### config.mk
export PLATFORM = ihp-sg13g2
export DESIGN_NAME = puf_ro_ctrl
export DESIGN_NICKNAME = d
export VERILOG_FILES = /design/src/rtl/puf_ro_ctrl_pkg.sv /design/src/rtl/puf_edge_cnt.sv /design/src/rtl/puf_ro_ctrl.sv
export SDC_FILE = /design/constraint.sdc
export NUM_CORES = 1
export LEC_CHECK = 0
export BUFFER_PORTS_ARGS = -buffer_cell sg13g2_buf_4
export CAP_MARGIN = 20
export CELL_PAD_IN_SITES_DETAIL_PLACEMENT = 2
export CELL_PAD_IN_SITES_GLOBAL_PLACEMENT = 2
export CORE_MARGIN = 18
export CORE_UTILIZATION = 35
export DETAILED_ROUTE_END_ITERATION = 12
export HOLD_SLACK_MARGIN = 0.1
export PLACE_DENSITY_LB_ADDON = 0.1
export REMOVE_ABC_BUFFERS = 1
export SLEW_MARGIN = 20
export SYNTH_ARGS = -nofsm -noshare
export SYNTH_HDL_FRONTEND = slang
export SYNTH_SLANG_ARGS = --single-unit
export TNS_END_PERCENT = 20
### constraint.sdc
create_clock -name i_clk -period 1.4 [get_ports i_clk]
set_clock_uncertainty 0.2 [all_clocks]
set_input_delay 0.07 -clock i_clk [delete_from_list [all_inputs] [get_ports i_clk]]
set_output_delay 0.07 -clock i_clk [all_outputs]
set_load 0.01 [all_outputs]
### src/rtl/puf_ro_ctrl_pkg.sv
// Shared types, default sizing and challenge legality check for the RO-PUF
// measurement controller.
package puf_ro_ctrl_pkg;

   typedef enum logic [1:0] {
      IDLE    = 2'd0,
      SETTLE  = 2'd1,
      MEASURE = 2'd2,
      COMPARE = 2'd3
   } state_e;

   localparam int unsigned DEF_N_RO          = 16;
   localparam int unsigned DEF_SEL_W         = 4;
   localparam int unsigned DEF_CNT_BIT_SIZE  = 16;
   localparam int unsigned DEF_SETTLE_CYCLES = 8;
   localparam int unsigned DEF_WIN_CYCLES    = 1024;

   // Two distinct oscillators, both present in the array.
   function automatic logic challenge_legal(input int unsigned sel_a,
                                            input int unsigned sel_b,
                                            input int unsigned n_ro);
      return (sel_a != sel_b) && (sel_a < n_ro) && (sel_b < n_ro);
   endfunction

endpackage

### src/rtl/puf_edge_cnt.sv
// One measurement channel: 2-flop synchronizer, registered rising-edge
// detect and a saturating edge counter with synchronous clear and enable.
module puf_edge_cnt
   import puf_ro_ctrl_pkg::*;
#(
   parameter int unsigned CNT_BIT_SIZE = DEF_CNT_BIT_SIZE
) (
   input  logic                    clk,
   input  logic                    rst_n,
   input  logic                    ro,
   input  logic                    clr,
   input  logic                    en,
   output logic [CNT_BIT_SIZE-1:0] cnt,
   output logic                    sat
);

   // [1:0] synchronizer stages, [2] previous synchronized value
   logic [2:0] sync_q;
   logic       rise;

   always_ff @(posedge clk) begin
      if (!rst_n) begin
         sync_q <= '0;
      end else begin
         sync_q <= {sync_q[1:0], ro};
      end
   end

   assign rise = sync_q[1] & ~sync_q[2];
   assign sat  = (cnt == '1);

   always_ff @(posedge clk) begin
      if (!rst_n || clr) begin
         cnt <= '0;
      end else if (en && rise && !sat) begin
         cnt <= cnt + 1'b1;
      end
   end

endmodule

### src/rtl/puf_ro_ctrl.sv
// Ring-oscillator PUF measurement controller: enables a challenge-selected
// oscillator pair, counts edges over a fixed window and compares the counts.
module puf_ro_ctrl
   import puf_ro_ctrl_pkg::*;
#(
   parameter int unsigned N_RO          = DEF_N_RO,
   parameter int unsigned SEL_W         = DEF_SEL_W,
   parameter int unsigned CNT_BIT_SIZE  = DEF_CNT_BIT_SIZE,
   parameter int unsigned SETTLE_CYCLES = DEF_SETTLE_CYCLES,
   parameter int unsigned WIN_CYCLES    = DEF_WIN_CYCLES
) (
   input  logic                    i_clk,
   input  logic                    i_rst_n,
   input  logic                    i_start,
   input  logic [2*SEL_W-1:0]      i_challenge,
   input  logic [N_RO-1:0]         i_ro,
   output logic [N_RO-1:0]         o_ro_en,
   output logic                    o_busy,
   output logic                    o_done,
   output logic                    o_response,
   output logic [CNT_BIT_SIZE-1:0] o_cnt_a,
   output logic [CNT_BIT_SIZE-1:0] o_cnt_b,
   output logic                    o_err
);

   localparam int unsigned TMR_MAX = (WIN_CYCLES > SETTLE_CYCLES) ? WIN_CYCLES : SETTLE_CYCLES;
   localparam int unsigned TMR_W   = $clog2(TMR_MAX);

   state_e                  state_q, state_d;
   logic [TMR_W-1:0]        tmr_q, tmr_d;
   logic [SEL_W-1:0]        sel_a_in, sel_b_in;
   logic [SEL_W-1:0]        sel_a_q, sel_b_q;
   logic                    chal_ok;
   logic                    accept;
   logic [N_RO-1:0]         ro_en;
   logic                    ro_a, ro_b;
   logic [CNT_BIT_SIZE-1:0] cnt_a, cnt_b;
   logic                    sat_a, sat_b;

   assign sel_a_in = i_challenge[SEL_W-1:0];
   assign sel_b_in = i_challenge[2*SEL_W-1:SEL_W];
   assign chal_ok  = challenge_legal(32'(sel_a_in), 32'(sel_b_in), N_RO);
   assign accept   = (state_q == IDLE) && i_start;

   always_ff @(posedge i_clk) begin
      if (!i_rst_n) begin
         state_q <= IDLE;
         tmr_q   <= '0;
      end else begin
         state_q <= state_d;
         tmr_q   <= tmr_d;
      end
   end

   always_comb begin
      state_d = state_q;
      tmr_d   = tmr_q;
      ro_en   = '0;
      case (state_q)
         IDLE: begin
            if (i_start && chal_ok) begin
               state_d = SETTLE;
               tmr_d   = '0;
            end
         end
         SETTLE: begin
            ro_en[sel_a_q] = 1'b1;
            ro_en[sel_b_q] = 1'b1;
            if (tmr_q == TMR_W'(SETTLE_CYCLES - 1)) begin
               state_d = MEASURE;
               tmr_d   = '0;
            end else begin
               tmr_d = tmr_q + 1'b1;
            end
         end
         MEASURE: begin
            ro_en[sel_a_q] = 1'b1;
            ro_en[sel_b_q] = 1'b1;
            if (tmr_q == TMR_W'(WIN_CYCLES - 1)) begin
               state_d = COMPARE;
               tmr_d   = '0;
            end else begin
               tmr_d = tmr_q + 1'b1;
            end
         end
         COMPARE: state_d = IDLE;
         default: state_d = IDLE;
      endcase
   end

   // Selects are only captured for a legal challenge, so the mux never
   // points outside the array.
   always_ff @(posedge i_clk) begin
      if (!i_rst_n) begin
         sel_a_q <= '0;
         sel_b_q <= '0;
      end else if (accept && chal_ok) begin
         sel_a_q <= sel_a_in;
         sel_b_q <= sel_b_in;
      end
   end

   assign ro_a = i_ro[sel_a_q];
   assign ro_b = i_ro[sel_b_q];

   puf_edge_cnt #(.CNT_BIT_SIZE(CNT_BIT_SIZE)) u_cnt_a (
      .clk   (i_clk),
      .rst_n (i_rst_n),
      .ro    (ro_a),
      .clr   (state_q == SETTLE),
      .en    (state_q == MEASURE),
      .cnt   (cnt_a),
      .sat   (sat_a)
   );

   puf_edge_cnt #(.CNT_BIT_SIZE(CNT_BIT_SIZE)) u_cnt_b (
      .clk   (i_clk),
      .rst_n (i_rst_n),
      .ro    (ro_b),
      .clr   (state_q == SETTLE),
      .en    (state_q == MEASURE),
      .cnt   (cnt_b),
      .sat   (sat_b)
   );

   always_ff @(posedge i_clk) begin
      if (!i_rst_n) begin
         o_done     <= 1'b0;
         o_response <= 1'b0;
         o_cnt_a    <= '0;
         o_cnt_b    <= '0;
         o_err      <= 1'b0;
      end else begin
         o_done <= 1'b0;
         if (accept && !chal_ok) begin
            o_done     <= 1'b1;
            o_response <= 1'b0;
            o_cnt_a    <= '0;
            o_cnt_b    <= '0;
            o_err      <= 1'b1;
         end else if (state_q == COMPARE) begin
            o_done     <= 1'b1;
            o_response <= (cnt_a > cnt_b);
            o_cnt_a    <= cnt_a;
            o_cnt_b    <= cnt_b;
            o_err      <= sat_a | sat_b;
         end
      end
   end

   assign o_ro_en = ro_en;
   assign o_busy  = (state_q != IDLE);

endmodule

==> flow_summary.toml, run 1 <==
[outcome]
status = "finished with violations"
violations = "max-fanout violations, negative setup slack"

[drt]
vias = 5093
antenna_left = 0
wire_per_inst_um = 27.5
drc = 0
drtPass1Iterations = 4
viasPerCell = 5.49
routed_wl_um = 25500
drtIter0Drc = 197

[sta]
holdWs_ns = 0.0957
period_share_pct = 106
max_slew_margin_pct = 90.1
rsz0062_at_grt = "yes"
max_freq_mhz = 674
setup_ws_ns = -0.0832
tightest_slew_ns = 0.249
finalSetupViolations = 36
fanout_violations = 1
finalHoldViolCount = 0
finalCriticalPeriod_ns = 1.48
maxSlewViolCount = 0

[setup_path]
path_cells = "nor2b_2 -> buf_1 -> nand3b_1 -> buf_2 -> nor4_2 -> nand4_1 -> xnor2_1 -> nor2_1"
critPathCaptureType = "flip-flop"
critPathSlowestCell = "nor4_2"
worstSetupStartpointType = "flip-flop"
slowest_delay_ns = 0.21
crit_fanout = 4
critPathRequiredTime_ns = 1.38
cp.arrival_ns = 1.46
critical_path_class = "reg -> reg"

[yosys]
synth_cells = 616
netlist.area_leader.share_pct = 47.0
seq_area_frac_synth_pct = 47.0
synth.avg_cell_area_um2 = 15.7
synth_comb_area_leader = "simple AND/OR/NAND/NOR gates"
synth_cell_types = 33
synth_area_leaders = "dfrbpq_1 (47%), nand2_1 (7.0%), a21oi_1 (5.6%)"
synth-seq-cells = 93
synth_flop_cell = "dfrbpq_1"
synth_compound_area_share_pct = 11.5
synth_top_area_cell = "dfrbpq_1"
synth_commonest_cells = "dfrbpq_1 (93), nand2_1 (93), nor2_1 (65)"
yosys.area_share.simple_pct = 25.6
yosysWarnings = 1
synthXorXnorAreaFrac_pct = 5.84
syn_area_um2 = 9690
synth.mux.area_fraction_pct = 3.93

[floorplanning]
dieArea_um2 = 41000
taps = 0
ioPinCount = 79
die_h_um = 202
initial_core_util_pct = 35.9
coreArea_um2 = 27000
rows = 43
fp.dieW_um = 202

[clocking]
cts_tree = "done"
clk_pin_slew_ns = 0.03
numClockSinks = 93
htreeDepth = 4
clkLatencyLatePin_ns = 0.30
cts_root_buf = "buf_8"
cts_buffers = 17
clk_path_buf_depth = 2

[placement]
place_congestion = 0.569
dpl-instance-area_um2 = 12100
portBuffers = 78
dp_hpwl_um = 18700

[layout]
fin_nets = 953
fin_area_um2 = 14000
areaGrowthSynthToFinish_pct = 44.0
diodes = 0
drive_gt1_share_pct = 22.9

[global_route]
grt_max_degree = 17
antenna_found_initial = 0
grt_pass1_vias = 5603
grt_pass1_wl_um = 39500
grt_usage_pct = 8.31
overflow = 0

[flow_run]
cap_violations = 0

[power]
p_leak_nw = 893
power.total_w = 0.00697
powerDensity_nw_per_um2 = 499
peakVddDrop_mv = 23.2

[worst_hold_path]
min_path_type = "reg -> reg"
==> where the power goes <==
group | switching (W) | internal, W | total [W]
registers | 0.0000397 | 0.00367 | 0.00371
logic | 0.000350 | 0.000376 | 0.000726
clock network | 0.000823 | 0.00172 | 0.00254
total | 0.00121 | 0.00576 | 0.00697
==> registers in the layout, summed over array words and instances (netlist names), 3 cells and up <==
register        flops
o_cnt_a            16
u_cnt_a.sync_q      3
sel_b_q             4
u_cnt_a.cnt        16
u_cnt_b.sync_q      3
u_cnt_b.cnt        16
o_cnt_b            16
sel_a_q             4
tmr_q              10
==> final timing paths <==
kind                                  from               to  slack [ns]  cells past startpoint
worst max register to register  state_q[1]  u_cnt_a.cnt[10]       -0.08                      8
worst min-delay path            o_cnt_a[3]       o_cnt_a[3]         0.1                      2
worst min register to register  o_cnt_a[3]       o_cnt_a[3]         0.1                      2
worst max-delay path            state_q[1]  u_cnt_a.cnt[10]       -0.08                      8
==> layout by cell type (no fill, tap or decap), types with 5 or more instances in the layout <==
cell	n
a21oi_1	54
a21oi_2	7
a221oi_1	6
a22oi_1	20
and2_1	16
and3_1	5
buf_1	89
buf_16	19
buf_2	31
buf_4	88
buf_8	12
dfrbpq_1	82
dfrbpq_2	11
dlygate4sd3_1	31
inv_1	20
mux4_1	10
nand2_1	89
nand2b_1	7
nand3_1	14
nand4_1	15
nor2_1	49
nor2_2	16
nor2b_1	19
nor2b_2	8
nor3_1	10
nor3_2	6
nor4_1	10
o21ai_1	24
tiehi	93
xnor2_1	22
xor2_1	17
==> area by class of cell <==
class	instances	area (um^2)
fillers	1715	13000
multi-input cells	450	4730
flip-flops and latches	93	4580
repair buffers	253	3110
clock buffers	17	749
tie cells	93	675
inverters	18	99.8
clock inverters	3	16.3
==> worst max-delay path, delay by kind of cell (launching register included) <==
family        cells  cell delay (ns)
simple gates      5             0.65
buf+inv           2             0.19
xor+xnor          1             0.13
flops             1             0.19
==> through the flow <==
stage               instances  util (%)  TNS, ns  setup WS, ns
floorplan                 654         -    -7.45        -0.296
global placement          859      44.9  -0.0589       -0.0310
detailed placement        859      44.9    -1.03        -0.111
CTS                       924      51.0   -0.927       -0.0645
global route              927      51.7    -6.03        -0.172
finish                    927      51.7    -1.01       -0.0832
==> layer usage <==
| layer | vias to the layer above | wire length, um | GRT usage [%] |
|---|---|---|---|
| Metal1 | 2717 | - | - |
| Metal2 | 2315 | 15600 | 23.6 |
| Metal5 | - | 0 | 0 |
| Metal3 | 61 | 9370 | 11.0 |
| Metal4 | 0 | 500 | 0.237 |
==> kinds of logic (layout without fill, tap and decap cells) <==
| logic type | count (synthesis) | after routing |
|---|---|---|
| compound gates | 114 | 114 |
| other cells | 1 | 93 |
| xor+xnor | 39 | 39 |
| buf+inv | 72 | 291 |
| mux | 10 | 10 |
| simple gates | 287 | 287 |
| flops | 93 | 93 |
==> what timing repair did <==
item | in CTS | in global routing
endpoints found under the hold margin | 93 | 0
pin swaps | 20 | 19
resized for setup | 60 | 39
setup endpoints to repair | 45 | 100
hold buffers | 31 | 0
gates cloned | 0 | 0
setup buffers | 15 | 5
No activity file was read; power rests on OpenSTA's default activity.
==> run 2: changes to the inputs <==
--- a/config.mk
+++ b/config.mk
@@ -10,10 +10,10 @@
 export CELL_PAD_IN_SITES_DETAIL_PLACEMENT = 2
 export CELL_PAD_IN_SITES_GLOBAL_PLACEMENT = 2
 export CORE_MARGIN = 18
-export CORE_UTILIZATION = 35
+export CORE_UTILIZATION = 37
 export DETAILED_ROUTE_END_ITERATION = 12
 export HOLD_SLACK_MARGIN = 0.1
-export PLACE_DENSITY_LB_ADDON = 0.1
+export PLACE_DENSITY = 0.88
 export REMOVE_ABC_BUFFERS = 1
 export SLEW_MARGIN = 20
 export SYNTH_ARGS = -nofsm -noshare
==> constraint.sdc (replaced) <==
create_clock -name i_clk -period 1.6 [get_ports i_clk]
set_clock_uncertainty 0.2 [all_clocks]
set_input_delay 0.08 -clock i_clk [delete_from_list [all_inputs] [get_ports i_clk]]
set_output_delay 0.08 -clock i_clk [all_outputs]
set_load 0.01 [all_outputs]
==> flow_summary.toml, run 2 (synthesized netlist as in run 1, its figures left out) <==
[sta]
max_freq_mhz = 649
setup_ws_ns = 0.0603
period_share_pct = 96.2
holdWs_ns = 0.103
finalHoldViolCount = 0
rsz0062_at_grt = "yes"
fin_setup_tns_ns = 0
fanout_violations = 1
finalSetupViolations = 0
finalCriticalPeriod_ns = 1.54
maxSlewViolCount = 0
max_slew_margin_pct = 87.8
tightest_slew_ns = 0.307

[power]
pwr-share-seq_pct = 53.8
swShare_pct = 17.4
intPower_w = 0.00498
power.total_w = 0.00603
pwr-share-clk_pct = 37.0
peakVddDrop_mv = 19.8
p_leak_nw = 857
powerDensity_nw_per_um2 = 465
power_switching_w = 0.00105
combPwrFrac_pct = 9.2

[setup_path]
critical_path_class = "reg -> reg"
critPathRequiredTime_ns = 1.59
worstSetupStartpointType = "flip-flop"
crit_fanout = 6
cp.arrival_ns = 1.53
critPathCaptureType = "flip-flop"
r2r_slack_ns = 0.06
slowest_delay_ns = 0.28
path_buf_inv = 1
path_cells = "nor2b_2 -> buf_1 -> nand2_2 -> nor4_2 -> nand4_1 -> xnor2_1 -> nor2_1"
path_delay_family = "simple AND/OR/NAND/NOR gates"
critPathSlowestCell = "nor4_2"

[layout]
final_common_cell = "tiehi"
areaGrowthSynthToFinish_pct = 33.7
fillers = 1608
diodes = 0
fin_nets = 879
final_cells = 853
final_cell_mix = "tiehi (93), nand2_1 (92), dfrbpq_1 (89)"
drive_gt1_share_pct = 15.6

[clocking]
htreeDepth = 4
cts_tree = "done"
clk_pin_slew_ns = 0.03
cts_buffers = 17
cts_root_buf = "buf_8"
clkLatencyLatePin_ns = 0.31
clk_path_buf_depth = 2
numClockSinks = 93

[drt]
drtPass1Iterations = 4
drc = 0
vias = 5042
viasPerCell = 5.91
drtIter0Drc = 307
antenna_left = 0
wire_per_inst_um = 29.3
routed_wl_um = 25000

[floorplanning]
fp.dieW_um = 198
die_h_um = 198
dieArea_um2 = 39200
initial_core_util_pct = 37.9
taps = 0
coreArea_um2 = 25600
rows = 42
ioPinCount = 79

[global_route]
grt_pass1_wl_um = 38600
grt_usage_pct = 8.63
antenna_found_initial = 0
grt_max_degree = 17
grt_pass1_vias = 5363
overflow = 0

[placement]
pre_cts_slack_ns = 0.00651
dp.cells = 797
portBuffers = 78
place_congestion = 0.566
dp_hpwl_um = 18400

[outcome]
violations = "max-fanout violations"
status = "finished with violations"

[worst_hold_path]
min_path_type = "reg -> reg"

[flow_run]
cap_violations = 0
==> run 2: metrics by stage <==
| step | instance area (um^2) | util, % |
|---|---|---|
| global route | 13000 | 50.6 |
| finish | 13000 | 50.6 |
| CTS | 12800 | 50.0 |
| global placement | 11500 | 45.0 |
| detailed placement | 11500 | 45.0 |
| floorplan | 9880 | - |
==> run 2: layer usage <==
| metal | wire length, um | track usage (%) | part of all wire, % | up-vias |
|---|---|---|---|---|
| Metal1 | - | - | - | 2560 |
| Metal5 | 0 | 0 | 0 | - |
| Metal4 | 756 | 0 | 3.0 | 0 |
| Metal3 | 9250 | 11.3 | 37 | 101 |
| Metal2 | 15000 | 24.8 | 60 | 2381 |
==> run 2: final cells by class <==
type | instances | area [um^2] | area share [%]
clock inverters | 3 | 16.3 | 0.126
tie cells | 93 | 675 | 5.21
multi-input cells | 450 | 4610 | 35.6
clock buffers | 17 | 749 | 5.78
flip-flops and latches | 93 | 4560 | 35.2
repair buffers | 179 | 2250 | 17.3
inverters | 18 | 98.0 | 0.756
==> run 2: path summary, 6_finish.rpt <==
kind                      to       start  depth (start not counted)
max          u_cnt_b.cnt[12]  state_q[1]                          7
min               o_cnt_b[5]  o_cnt_b[5]                          2
max reg2reg  u_cnt_b.cnt[12]  state_q[1]                          7
min reg2reg       o_cnt_b[5]  o_cnt_b[5]                          2
==> run 2: power by group through the flow <==
stage	clock (W)	combinational, W	sequential [W]
2_1_floorplan	0	0.000225	0.00326
3_3_place_gp	0	0.000404	0.00326
3_5_place_dp	0	0.000425	0.00326
4_1_cts	0.00227	0.000497	0.00323
5_1_grt	0.00236	0.000601	0.00324
6_report	0.00223	0.000556	0.00324
==> run 2: timing repair <==
action,4_1_cts,5_1_grt
gates resized for setup,6,25
endpoints found under the hold margin,71,0
setup endpoints to repair,16,43
setup buffers,1,5
hold buffers,30,0
gates cloned,0,0
pin swaps,0,8
==> run 2: worst register-to-register path: cells and delay by family, from the launching register on <==
| family | cells | stage delay [ns] |
|---|---|---|
| buf+inv | 1 | 0.12 |
| flops | 1 | 0.20 |
| simple gates | 5 | 0.78 |
| xor+xnor | 1 | 0.12 |
==> run 3: changes to the inputs <==
==> constraint.sdc (replaced) <==
create_clock -name i_clk -period 1.6 [get_ports i_clk]
set_clock_uncertainty 0.2 [all_clocks]
set_input_delay 0.08 -clock i_clk [delete_from_list [all_inputs] [get_ports i_clk]]
set_output_delay 0.08 -clock i_clk [all_outputs]
set_load 0.05 [all_outputs]
==> flow_summary.toml, run 3 (synthesized netlist as in run 1, its figures left out) <==
[floorplanning]
rows = 42
initial_core_util_pct = 37.9
dieArea_um2 = 39200
taps = 0
die_h_um = 198
ioPinCount = 79
coreArea_um2 = 25600
fp.dieW_um = 198

[setup_path]
cp.arrival_ns = 1.26
critical_path_class = "reg -> out"
worstSetupStartpointType = "flip-flop"
critPathSlowestCell = "dfrbpq_1"
slowest_delay_ns = 0.17
path_delay_family = "buffers and inverters"
cpMostUsedCell = "buf_4"
critPathRequiredTime_ns = 1.32
crit_fanout = 8
cp.depth = 7
critPathCaptureType = "output pin"
path_buf_inv = 4
rr_worst_depth = 8
path_cells = "buf_2 -> nand2b_1 -> nor2b_2 -> buf_8 -> buf_4 -> nor2_1 -> buf_4"

[outcome]
status = "finished with violations"
violations = "max-fanout violations"

[layout]
final_cell_mix = "nand2_1 (93), tiehi (93), dfrbpq_1 (90)"
areaGrowthSynthToFinish_pct = 33.5
final_cells = 852
diodes = 0
drive_gt1_share_pct = 14.9
fin_nets = 878
fin_area_um2 = 12900

[placement]
place_congestion = 0.565
dp.cells = 795
dpl-instance-area_um2 = 11500
portBuffers = 78
dp_hpwl_um = 18100

[worst_hold_path]
min_path_type = "reg -> reg"
holdPathStages = 2

[clocking]
clkLatencyLatePin_ns = 0.30
numClockSinks = 93
clk_path_buf_depth = 2
htreeDepth = 4
cts_buffers = 17
clk_pin_slew_ns = 0.03
cts_tree = "done"
cts_root_buf = "buf_8"

[global_route]
grt_pass1_vias = 5389
antenna_found_initial = 0
overflow = 0
grt_usage_pct = 8.34
grt_max_degree = 17
grt_pass1_wl_um = 37700

[drt]
viasPerCell = 5.74
antenna_left = 0
wire_per_inst_um = 28.5
drc = 0
routed_wl_um = 24300
drtIter0Drc = 250
vias = 4893
drtPass1Iterations = 4

[sta]
finalHoldViolCount = 0
rsz0062_at_grt = "yes"
tightest_slew_ns = 0.300
max_slew_margin_pct = 88.0
maxSlewViolCount = 0
finalCriticalPeriod_ns = 1.54
finalSetupViolations = 0
max_freq_mhz = 648
fanout_violations = 1
period_share_pct = 96.5

[power]
peakVddDrop_mv = 10.2
powerDensity_nw_per_um2 = 464
p_leak_nw = 855

[flow_run]
cap_violations = 0
## run 3: cell count changes in the layout (fill, tap and decap cells not counted), sizes merged
cell / previous run / this run
buf: 166 / 167
dlygate4sd3: 30 / 28
## run 3: through the flow
stage / util, % / power (W) / setup WS, ns / setup TNS (ns) / hold WS [ns]
after floorplan: - / 0.00352 / -0.0964 / -0.595 / -0.0354
after global placement: 44.9 / 0.00369 / 0.152 / 0 / 0.0563
after detailed placement: 44.9 / 0.00371 / 0.0169 / 0 / 0.0628
after CTS: 49.9 / 0.00602 / 0.00360 / 0 / 0.100
after global routing: 50.5 / 0.00620 / -0.0593 / -0.223 / 0.110
final: 50.5 / 0.00601 / 0.0558 / 0 / 0.102
## run 3: per-layer routing
metal	wire length [um]	vias up	global-route usage [%]
Metal4	466	0	0.170
Metal5	0	-	0
Metal1	-	2566	-
Metal2	14700	2263	23.0
Metal3	9110	64	11.5
## run 3: report_power, final
group	internal [W]	switching, W
registers	0.00321	0.0000381
clock network	0.00150	0.000715
logic	0.000243	0.000304
total	0.00495	0.00106
## run 3: area by class of cell
class                   instances  area [um^2]
flip-flops and latches         93         4560
inverters                      18         98.0
tie cells                      93          675
clock buffers                  17          749
clock inverters                 3         16.3
multi-input cells             450         4610
repair buffers                178         2230
fillers                      1622        12700
## run 3: path summary, 6_finish.rpt
check	from	to	slack, ns
setup / recovery	state_q[1]	o_ro_en[1]	0.06
hold reg to reg	o_cnt_b[12]	o_cnt_b[12]	0.10
hold / removal	o_cnt_b[12]	o_cnt_b[12]	0.10
setup reg to reg	u_cnt_b.cnt[1]	u_cnt_b.cnt[11]	0.07
## run 3: worst register-to-register path: stages, from the launching register on
cell	delay (ns)
dfrbpq_1	0.19
and2_1	0.13
nand4_1	0.14
buf_1	0.15
nor4_2	0.21
buf_1	0.12
nand3_1	0.09
xnor2_1	0.11
nor2_1	0.06
## run 3: timing repair
item,CTS,global route
hold buffers,28,0
setup buffers,1,8
pin swaps,0,5
resized for setup,11,17
endpoints found under the setup margin,13,38
hold endpoints to repair,75,0
